===== config.mk =====
export PLATFORM = ihp-sg13g2
export DESIGN_NAME = hazard_stall_unit
export DESIGN_NICKNAME = d
export VERILOG_FILES = /design/src/rtl/hazard_stall_unit.sv
export SDC_FILE = /design/constraint.sdc
export NUM_CORES = 1
export LEC_CHECK = 0
export BUFFER_PORTS_ARGS = -buffer_cell sg13g2_buf_2
export CAP_MARGIN = 0
export CORE_MARGIN = 20
export CORE_UTILIZATION = 31
export DETAILED_ROUTE_END_ITERATION = 10
export GPL_TIMING_DRIVEN = 0
export SLEW_MARGIN = 30
export SYNTH_ARGS = -nofsm -noshare
export SYNTH_HDL_FRONTEND = slang
export SYNTH_SLANG_ARGS = --single-unit

===== constraint.sdc =====
create_clock -name clk -period 1.7 [get_ports clk]
set_input_delay 0.085 -clock clk [delete_from_list [all_inputs] [get_ports clk]]
set_output_delay 0.085 -clock clk [all_outputs]
set_load 0.1 [all_outputs]

===== src/rtl/hazard_stall_unit.sv =====
// Stall/flush controller for a 5-stage MIPS pipeline: load-use and branch-operand
// hazards, taken-branch/jump squash, plus saturating stall and flush statistics.
module hazard_stall_unit #(
    parameter int CNT_W = 16
) (
    input  logic             clk,
    input  logic             reset,
    input  logic             ID_EX_MemRead,
    input  logic             ID_EX_RegWrite,
    input  logic [4:0]       ID_EX_WriteReg,
    input  logic             EX_MEM_MemRead,
    input  logic [4:0]       EX_MEM_RegisterRd,
    input  logic [4:0]       IF_ID_RegisterRs,
    input  logic [4:0]       IF_ID_RegisterRt,
    input  logic             IF_ID_UsesRt,
    input  logic             beq,
    input  logic             bne,
    input  logic             branch_taken,
    input  logic             jump,
    output logic             PCWrite,
    output logic             IF_IDWrite,
    output logic             ID_EX_Flush,
    output logic             IF_ID_Flush,
    output logic [CNT_W-1:0] stall_cycles,
    output logic [CNT_W-1:0] flush_count,
    output logic [1:0]       last_cause,
    output logic             state_dbg_o
);

    typedef enum logic {
        RUN  = 1'b0,
        HOLD = 1'b1
    } state_t;

    localparam logic [CNT_W-1:0] CNT_ONE = {{(CNT_W-1){1'b0}}, 1'b1};
    localparam logic [CNT_W-1:0] CNT_MAX = {CNT_W{1'b1}};

    localparam logic [1:0] CAUSE_NONE      = 2'd0;
    localparam logic [1:0] CAUSE_LOAD_USE  = 2'd1;
    localparam logic [1:0] CAUSE_ALU_BR    = 2'd2;
    localparam logic [1:0] CAUSE_LOAD_BR   = 2'd3;

    state_t           state_q, state_d;
    logic [CNT_W-1:0] stall_cycles_q, stall_cycles_d;
    logic [CNT_W-1:0] flush_count_q, flush_count_d;
    logic [1:0]       last_cause_q, last_cause_d;

    logic       br;
    logic       match_ex, match_mem;
    logic       h1, h2, h3;
    logic       in_hold;
    logic       stall;
    logic       squash;
    logic [1:0] cause_code;

    // r0 is hard-wired zero, so it can never be a true producer.
    assign match_ex  = (ID_EX_WriteReg != 5'd0) &&
                       ((ID_EX_WriteReg == IF_ID_RegisterRs) ||
                        (IF_ID_UsesRt && (ID_EX_WriteReg == IF_ID_RegisterRt)));
    assign match_mem = (EX_MEM_RegisterRd != 5'd0) &&
                       ((EX_MEM_RegisterRd == IF_ID_RegisterRs) ||
                        (IF_ID_UsesRt && (EX_MEM_RegisterRd == IF_ID_RegisterRt)));

    assign br = beq | bne;
    assign h1 = ID_EX_MemRead && match_ex;
    assign h2 = br && ID_EX_RegWrite && !ID_EX_MemRead && match_ex;
    assign h3 = br && EX_MEM_MemRead && match_mem;

    // While reset is asserted the unit behaves as if it were in RUN.
    assign in_hold = (state_q == HOLD) && !reset;

    always_comb begin
        state_d    = state_q;
        stall      = 1'b0;
        cause_code = CAUSE_NONE;
        if (h1) begin
            cause_code = CAUSE_LOAD_USE;
        end else if (h3) begin
            cause_code = CAUSE_LOAD_BR;
        end else if (h2) begin
            cause_code = CAUSE_ALU_BR;
        end
        if (in_hold) begin
            stall   = 1'b1;
            state_d = RUN;
        end else begin
            stall   = h1 | h2 | h3;
            state_d = (h1 && br) ? HOLD : RUN;
        end
    end

    // A stalled taken branch is squashed only in the cycle it resolves.
    assign squash      = !stall && ((br && branch_taken) || jump);
    assign PCWrite     = !stall;
    assign IF_IDWrite  = !stall;
    assign ID_EX_Flush = stall;
    assign IF_ID_Flush = squash;

    always_comb begin
        stall_cycles_d = stall_cycles_q;
        flush_count_d  = flush_count_q;
        last_cause_d   = last_cause_q;
        if (stall && (stall_cycles_q != CNT_MAX)) begin
            stall_cycles_d = stall_cycles_q + CNT_ONE;
        end
        if (squash && (flush_count_q != CNT_MAX)) begin
            flush_count_d = flush_count_q + CNT_ONE;
        end
        if (stall && !in_hold) begin
            last_cause_d = cause_code;
        end
    end

    always_ff @(posedge clk) begin
        if (reset) begin
            state_q        <= RUN;
            stall_cycles_q <= '0;
            flush_count_q  <= '0;
            last_cause_q   <= CAUSE_NONE;
        end else begin
            state_q        <= state_d;
            stall_cycles_q <= stall_cycles_d;
            flush_count_q  <= flush_count_d;
            last_cause_q   <= last_cause_d;
        end
    end

    assign stall_cycles = stall_cycles_q;
    assign flush_count  = flush_count_q;
    assign last_cause   = last_cause_q;
    assign state_dbg_o  = state_q;

endmodule

==> impl_metrics.tcl, run 1 <==
set metrics [dict create \
    synth_most_common_cell "dfrbpq_1" \
    cp.arrival_ns 1.65 \
    drv_slew 0 \
    cts_buffers 9 \
    wl_um 9648 \
    clk_pin_slew_ns 0.04 \
    die_h_um 154.7 \
    gp_congestion 0.5142 \
    vdd_drop_max_mv 4.563 \
    finalHoldViolCount 0 \
    place_area_um2 4988 \
    period_minus_slack_ns 1.542 \
    critical_path.slowest_cell "dfrbpq_1" \
    wire_per_inst_um 24.30 \
    grt_max_degree 9 \
    synth_seq_cells 35 \
    synth_top_area_share_pct 42.08 \
    maxSlewHeadroom_pct 90.23 \
    period_share_pct 90.72 \
    maxCapViolations 0 \
    numClockSinks 35 \
    tritoncts "done" \
    critPathTopFamily "simple AND/OR/NAND/NOR gates" \
    fmax_mhz 648.4 \
    viasPerCell 5.637 \
    setup_viol 0 \
    wl_metal2_um 5206 \
    crit_path_max_fanout 8 \
    drt_iter0_markers 83 \
    final_nets 422 \
    hold_class "in2reg" \
    dp_hpwl_um 7783 \
    drc 0 \
    final_cell_area_um2 5195 \
    ctsRootBufferMaster "buf_4" \
    crit_chain "nand4_1, nor4_2, nor2_1, o21ai_1, or2_1, buf_2, buf_4, buf_1, or3_1, a21oi_1" \
    grt_usage_pct 5.649 \
    worst_pin_slew_ns 0.2450 \
    synthToLayoutAreaGrowth_pct 27.47 \
    first_pass_iters 4 \
    tap_cells 0 \
    antenna_found_initial 0 \
    critPathLaunchType "register" \
    clock_skew_ns 0.007173 \
    synth_area_leader_cell "dfrbpq_1" \
    start_util_pct 32.54 \
    netlist_area_um2 4075 \
    diodes 0 \
    htreeDepth 3 \
    syn_inst 270 \
    core_area_um2 12520 \
    metal4_length_um 386 \
    dieArea_um2 23920 \
    total_power_mw 1.771 \
    drive_gt1_share_pct 22.92 \
    endpoint_kind "register" \
    criticalPathCategory "reg2reg" \
    yosys_warnings 1 \
    grt_pass1_wl_um 14950 \
    yosysSeqAreaShare_pct 42.08 \
    synth.distinct_cells 32 \
    grt_pass1_vias 2273 \
    dr_total_vias 2238 \
    pin_count 69 \
    crit_required_ns 1.81 \
    outcome "finished, final reports clean" \
    drtAntennaViolNets 0 \
    port_buffers 67 \
    leakage_nw 473.4 \
    rows 29 \
    slowest_delay_ns 0.23 \
    avgSynthCellArea_um2 15.09 \
    yosys-top-cells-count "dfrbpq_1, nor2_1, a21oi_1, xor2_1" \
    die_w_um 154.7 \
    rsz0062_at_grt "no" \
    wl_metal3_um 4056 \
    yosys-top-cells-area "dfrbpq_1, xor2_1, nor2_1" \
    drv_fanout 0 \
    insertion_delay_ns 0.23 \
    synth-main-ff-cell "dfrbpq_1" \
    overflow 0 \
    crit_buf_inv 3 \
    cts_buffer_depth 2 \
    power.density_nw_per_um2 340.9 \
]
## path summary, 6_finish.rpt
kind,startpoint,endpoint,slack (ns),cells past startpoint
worst min register to register,stall_cycles[7],stall_cycles[7],0.32,2
worst max register to register,flush_count[5],flush_count[6],0.16,10
worst max-delay path,flush_count[5],flush_count[6],0.16,10
worst min-delay path,ID_EX_MemRead,state_dbg_o,0.12,4
## kinds of logic after synthesis
| family | synth area share [%] |
|---|---|
| AO/OA/AOI/OAI | 10.37 |
| AND/OR/NAND/NOR | 29.48 |
| buffers and inverters | 5.343 |
| multiplexers | 4.007 |
| XOR/XNOR | 8.549 |
| flip-flops | 42.08 |
| other | 0.1781 |
## layout make-up
cell class | instances | area, µm²
Buffer | 13 | 128.8
Clock buffer | 11 | 145.2
Clock inverter | 5 | 27.22
Fill cell | 814 | 7328
Inverter | 16 | 88.91
Multi-Input combinational cell | 205 | 2150
Sequential cell | 35 | 1718
Tie cell | 35 | 254.0
Timing Repair Buffer | 77 | 682.2
## repair_timing
item                                    CTS  global route
resized for setup                         0             2
pin swaps                                 2             1
setup buffers                             2             1
endpoints found under the setup margin    7             8
hold buffers                              0             0
## tightest hold or removal path: stages
cell,delay [ns]
buf_2,0.06
inv_1,0.04
nor3_1,0.05
and3_1,0.08
## where the power goes
group | total [mW] | internal (mW) | switching, mW
clock network | 0.416 | 0.216 | 0.200
registers | 1.14 | 1.13 | 0.00909
logic | 0.218 | 0.0706 | 0.147
total | 1.77 | 1.41 | 0.356
## state kept, by name, indices dropped and copies added, names as in the netlist
register	cells
flush_count	16
last_cause	2
stall_cycles	16
state_dbg_o	1
## layer usage
metal	vias up	track usage (%)	share of wire [%]
Metal1	1189	-	-
Metal2	999	14.43	54
Metal3	50	8.605	42
Metal4	0	0.3086	4.0
Metal5	-	0	0
## layout by cell type (no fill, tap or decap)
cell / instances
inv_2: 1
or2_1: 9
buf_8: 1
nor4_1: 9
nor4_2: 3
and3_1: 2
xor2_1: 18
or3_1: 7
xnor2_1: 6
a221oi_1: 3
nand4_1: 12
tiehi: 35
mux2_1: 9
nor2_1: 27
nand3b_1: 1
nor2b_1: 9
a22oi_1: 2
a21o_1: 1
buf_1: 19
and2_1: 1
nand3_1: 10
nand2b_1: 2
inv_1: 20
a21oi_1: 21
buf_4: 11
and4_1: 2
nor3_1: 17
nand2_1: 14
dfrbpq_1: 33
nor2_2: 3
dfrbpq_2: 2
buf_2: 70
o21ai_1: 17
## through the flow
stage | worst slack (ns) | util [%] | instances | hold WS (ns) | setup TNS (ns)
2_1_floorplan | 0.006521 | - | 304 | 0.2743 | 0
3_3_place_gp | 0.1071 | 39.42 | 371 | 0.2976 | 0
3_5_place_dp | -0.09760 | 39.83 | 378 | 0.3068 | -0.6018
4_1_cts | 0.06841 | 41.32 | 396 | 0.1064 | 0
5_1_grt | 0.01128 | 41.48 | 397 | 0.1113 | 0
6_report | 0.1577 | 41.48 | 397 | 0.1202 | 0
Power figures use the tool's default switching activity.
==> inputs of run 2 (changes only) <==
Settings changed: RECOVER_POWER from default to 25.
==> run 2 against run 1 <==
Net effect: die area is the same; fmax shrank 0.61%; combinational power hardly changed; setup slack got worse by 0.0095 ns; clock power barely moved; worst hold slack worse by 0.0032 ns; via count increased by 0.18%; first-iteration DRC count rose by 34%; clock skew about the same; final area down 0.63%; non-clock buffer count unchanged; largest power group unchanged.
==> impl_metrics.tcl, run 2 (synthesized netlist as in run 1, its figures left out) <==
set metrics [dict create \
    insertion_delay_ns 0.23 \
    die_w_um 154.7 \
    comb_power_share_pct 12.2 \
    period_minus_slack_ns 1.552 \
    diodes 0 \
    tritoncts "done" \
    maxCapViolations 0 \
    cts_buffer_depth 2 \
    outcome "finished, final reports clean" \
    grt_pass1_wl_um 14950 \
    viasPerCell 5.647 \
    crit_required_ns 1.81 \
    rows 29 \
    dr_total_vias 2242 \
    r2r-start "flush_count[2]" \
    final_cell_area_um2 5162 \
    cp.arrival_ns 1.66 \
    vdd_drop_max_mv 3.951 \
    start_util_pct 32.54 \
    htreeDepth 3 \
    wl_um 9624 \
    criticalPathCategory "reg2reg" \
    r2r_slack_ns 0.15 \
    clkPwrFrac_pct 23.6 \
    drtAntennaViolNets 0 \
    maxSlewHeadroom_pct 82.54 \
    clk_pin_slew_ns 0.04 \
    drive_gt1_share_pct 18.39 \
    worst_pin_slew_ns 0.4377 \
    rsz0062_at_grt "no" \
    overflow 0 \
    numClockSinks 35 \
    reg2reg_depth 10 \
    pwr-share-seq_pct 64.2 \
    crit_path_max_fanout 8 \
    first_pass_iters 4 \
    synthToLayoutAreaGrowth_pct 26.67 \
    final_cell_count_no_fill 397 \
    holdPathEnd "state_dbg_o" \
    core_area_um2 12520 \
    grt_pass1_vias 2273 \
    ctsRootBufferMaster "buf_4" \
    fmax_mhz 644.4 \
    cts_buffers 9 \
    timing.rr.end "flush_count[6]" \
    tap_cells 0 \
    endpoint_kind "register" \
    period_share_pct 91.28 \
    die_h_um 154.7 \
    pin_count 69 \
    hold_class "in2reg" \
    port_buffers 67 \
    min_from "ID_EX_MemRead" \
    clock_skew_ns 0.007349 \
    final_nets 422 \
    final.setup.tns_ns 0 \
    drt_iter0_markers 111 \
    layout_common_cells "buf_2, buf_1, tiehi, dfrbpq_1, nor2_1" \
    wire_per_inst_um 24.24 \
    setup_viol 0 \
    critPathLaunchType "register" \
    placed_cells 378 \
    dieArea_um2 23920 \
    leakage_nw 472.6 \
    drv_fanout 0 \
    crit_chain "nand4_1, nor4_2, nor2_1, o21ai_1, or2_1, buf_2, buf_4, buf_1, or3_1, a21oi_1" \
    dp_hpwl_um 7783 \
    power.density_nw_per_um2 343.2 \
    drv_slew 0 \
    total_power_mw 1.772 \
    final.fill_count 824 \
    hold_slack_ns 0.1170 \
    ctsHoldBuffers 0 \
    holdPathStages 4 \
    drc 0 \
    antenna_found_initial 0 \
    grt_usage_pct 5.649 \
    slowest_delay_ns 0.23 \
    critical_path.slowest_cell "dfrbpq_1" \
    grt_max_degree 9 \
    finalHoldViolCount 0 \
    sw_frac_of_total_pct 20.28 \
    power_switching_uw 359.4 \
    gp_congestion 0.5142 \
    place_area_um2 4988 \
    final_common_cell "buf_2" \
    p_int_mw 1.412 \
]
[run 2: routing by layer]
layer	GRT usage, %	wire, µm	part of all wire, %
Metal3	8.605	4033	42
Metal4	0.3086	327	3.4
Metal5	0	0	0
Metal2	14.43	5264	55
[run 2: per-stage QoR]
stage / worst slack (ns) / util [%]
after floorplan: 0.006521 / -
after global placement: 0.1071 / 39.42
after detailed placement: -0.09760 / 39.83
after CTS: 0.06841 / 41.32
after global routing: 0.01128 / 41.22
final: 0.1482 / 41.22
[run 2: repair_timing]
| action | CTS | global route |
|---|---|---|
| setup endpoints to repair | 7 | 8 |
| pin swaps | 2 | 1 |
| gates resized for setup | 0 | 2 |
| setup buffers | 2 | 1 |
[run 2: worst max-delay path by stage]
stage                      startpoint              to  slack, ns  cells past startpoint
finish                 flush_count[2]  flush_count[6]       0.15                     10
global route           flush_count[2]  flush_count[6]       0.01                     10
CTS                 ID_EX_WriteReg[0]     IF_ID_Flush       0.07                     11
detailed placement  ID_EX_WriteReg[2]     IF_ID_Flush       -0.1                     11
global placement    ID_EX_WriteReg[2]     IF_ID_Flush       0.11                     10
floorplan              flush_count[2]  flush_count[6]      0.007                      9
[run 2: cell type report]
class,count,area [µm²],area share [%]
Buffer,13,128.8,2.496
Clock buffer,11,145.2,2.812
Clock inverter,5,27.22,0.5272
Inverter,16,88.91,1.722
Multi-Input combinational cell,205,2150,41.65
Sequential cell,35,1718,33.29
Tie cell,35,254.0,4.921
Timing Repair Buffer,77,649.6,12.58
[run 2: critical path, delay by kind of cell, from the launching register on]
kind,cells,cell delay (ns)
buffers and inverters,3,0.38
AOI/OAI and AO/OA,2,0.14
DFF,1,0.23
and+or+nand+nor,5,0.69
[run 2: power groups by stage]
stage | clock [mW] | combinational, mW | sequential (mW)
floorplan | 0 | 0.107 | 1.19
global placement | 0 | 0.206 | 1.15
detailed placement | 0 | 0.216 | 1.15
CTS | 0.433 | 0.217 | 1.14
global route | 0.470 | 0.234 | 1.14
finish | 0.419 | 0.216 | 1.14
==> inputs of run 3 (changes only) <==
Clock period 1.7 ns to 1.6 ns, I/O delays scaled along.
==> run 3 against run 2 <==
Net effect: count of clock-buffer cells in the layout unchanged; register-to-register slack worse by 0.07 ns; fmax is 2.1% higher; non-clock buffer count stayed put; flip-flop and latch count is the same; core utilization up 0.20 points; wire length fell by 2.3%; critical path depth fell by 2.
==> impl_metrics.tcl, run 3 (synthesized netlist as in run 1, its figures left out) <==
set metrics [dict create \
    pwr-share-seq_pct 63.9 \
    port_buffers 67 \
    power.density_nw_per_um2 364.7 \
    power_switching_uw 387.7 \
    antenna_found_initial 0 \
    clkPwrFrac_pct 23.9 \
    finish.utilization_pct 41.42 \
    outcome "finished, final reports clean" \
    overflow 0 \
    fmax_mhz 658.2 \
    drt_iter0_markers 74 \
    worst_pin_slew_ns 0.4341 \
    layout_common_cells "buf_2, tiehi, buf_1, dfrbpq_1, nor2_1" \
    crit_path_max_fanout 6 \
    grt_max_degree 9 \
    ctsHoldBuffers 0 \
    period_minus_slack_ns 1.519 \
    timing.final.ws_setup_ns 0.08071 \
    crit_chain "nand4_1, buf_1, or2_1, nor3_1, nand4_1, nor3_1, xnor2_1, nor2_1" \
    vdd_drop_max_mv 2.962 \
    insertion_delay_ns 0.23 \
    p_int_mw 1.504 \
    tritoncts "done" \
    drc 0 \
    die_w_um 154.7 \
    endpoint_kind "register" \
    place_ws_ns -0.1612 \
    comb_power_share_pct 12.3 \
    pin_count 69 \
    wl_um 9405 \
    grt_pass1_wl_um 14300 \
    place_area_um2 4995 \
    setup_viol 0 \
    synthToLayoutAreaGrowth_pct 27.29 \
    ctsRootBufferMaster "buf_4" \
    multiInputGateArea_um2 2150 \
    wire_per_inst_um 23.69 \
    first_pass_iters 5 \
    hold_class "in2reg" \
    tap_cells 0 \
    dieArea_um2 23920 \
    htreeDepth 3 \
    drv_fanout 0 \
    start_util_pct 32.54 \
    numClockSinks 35 \
    clk_pin_slew_ns 0.04 \
    viasPerCell 5.469 \
    grt_pass1_vias 2211 \
    regArea_um2 1725 \
    slowest_delay_ns 0.22 \
    critPathLaunchType "register" \
    total_power_mw 1.892 \
    maxCapViolations 0 \
    finalHoldViolCount 0 \
    gp_congestion 0.5156 \
    cp.arrival_ns 1.63 \
    cts_buffers 9 \
    dp_hpwl_um 7587 \
    clock_skew_ns 0.003899 \
    die_h_um 154.7 \
    grt_usage_pct 5.377 \
    dr_total_vias 2171 \
    period_share_pct 94.96 \
    drtAntennaViolNets 0 \
    drive_gt1_share_pct 20.40 \
    diodes 0 \
    critical_path.slowest_cell "dfrbpq_2" \
    final.fill_count 826 \
    final_common_cell "buf_2" \
    crit_required_ns 1.71 \
    criticalPathCategory "reg2reg" \
    cts_buffer_depth 2 \
    maxSlewHeadroom_pct 82.69 \
    leakage_nw 471.1 \
    final_nets 422 \
    drv_slew 0 \
    core_area_um2 12520 \
    sw_frac_of_total_pct 20.49 \
    rows 29 \
    final_cell_area_um2 5187 \
]
-- run 3: cell count changes in the layout (fill, tap and decap cells not counted) --
| cell | change |
|---|---|
| buf_4 | +2 |
| dfrbpq_2 | +4 |
| dfrbpq_1 | -4 |
| buf_2 | +2 |
| buf_1 | -4 |
-- run 3: timing repair --
item	4_1_cts	5_1_grt
gates resized for setup	1	5
pin swaps	4	5
endpoints found under the setup margin	7	14
setup buffers	2	1
-- run 3: layer usage --
metal   global-route usage (%)  vias to the layer above  wire, µm
Metal5                       0                        -         0
Metal3                   8.517                       21      4019
Metal4                       0                        0       113
Metal1                       -                     1185         -
Metal2                   13.60                      965      5272
-- run 3: worst paths after layout --
path	cells after the start	slack [ns]	to	from
max	8	0.08	flush_count[11]	flush_count[1]
max reg2reg	8	0.08	flush_count[11]	flush_count[1]
min reg2reg	2	0.30	stall_cycles[7]	stall_cycles[7]
min	4	0.13	state_dbg_o	ID_EX_MemRead
-- run 3: cell type report --
| type | instances | area share, % |
|---|---|---|
| Timing Repair Buffer | 77 | 12.87 |
| Tie cell | 35 | 4.897 |
| Buffer | 13 | 2.483 |
| Clock inverter | 5 | 0.5247 |
| Sequential cell | 35 | 33.26 |
| Inverter | 16 | 1.714 |
| Clock buffer | 11 | 2.798 |
| Multi-Input combinational cell | 205 | 41.45 |
-- run 3: power by group through the flow --
stage	Combinational (mW)	Clock, mW	Sequential [mW]
detailed placement	0.228	0	1.22
finish	0.232	0.451	1.21
global placement	0.219	0	1.22
floorplan	0.114	0	1.26
CTS	0.231	0.465	1.21
global route	0.251	0.497	1.21
-- run 3: worst max-delay path: cells and delay by family (launching register included) --
| family | cells | cell delay [ns] |
|---|---|---|
| XOR/XNOR | 1 | 0.14 |
| buffers and inverters | 1 | 0.16 |
| flip-flops | 1 | 0.22 |
| AND/OR/NAND/NOR | 6 | 0.89 |
-- run 3: metrics by stage --
step                      hold slack (ns)  setup TNS [ns]  cells
after floorplan                    0.2693               0    304
after global placement             0.2984               0    371
after detailed placement           0.2944          -1.769    378
after CTS                          0.1243               0    396
after global routing               0.1129        -0.01172    397
final                              0.1330               0    397
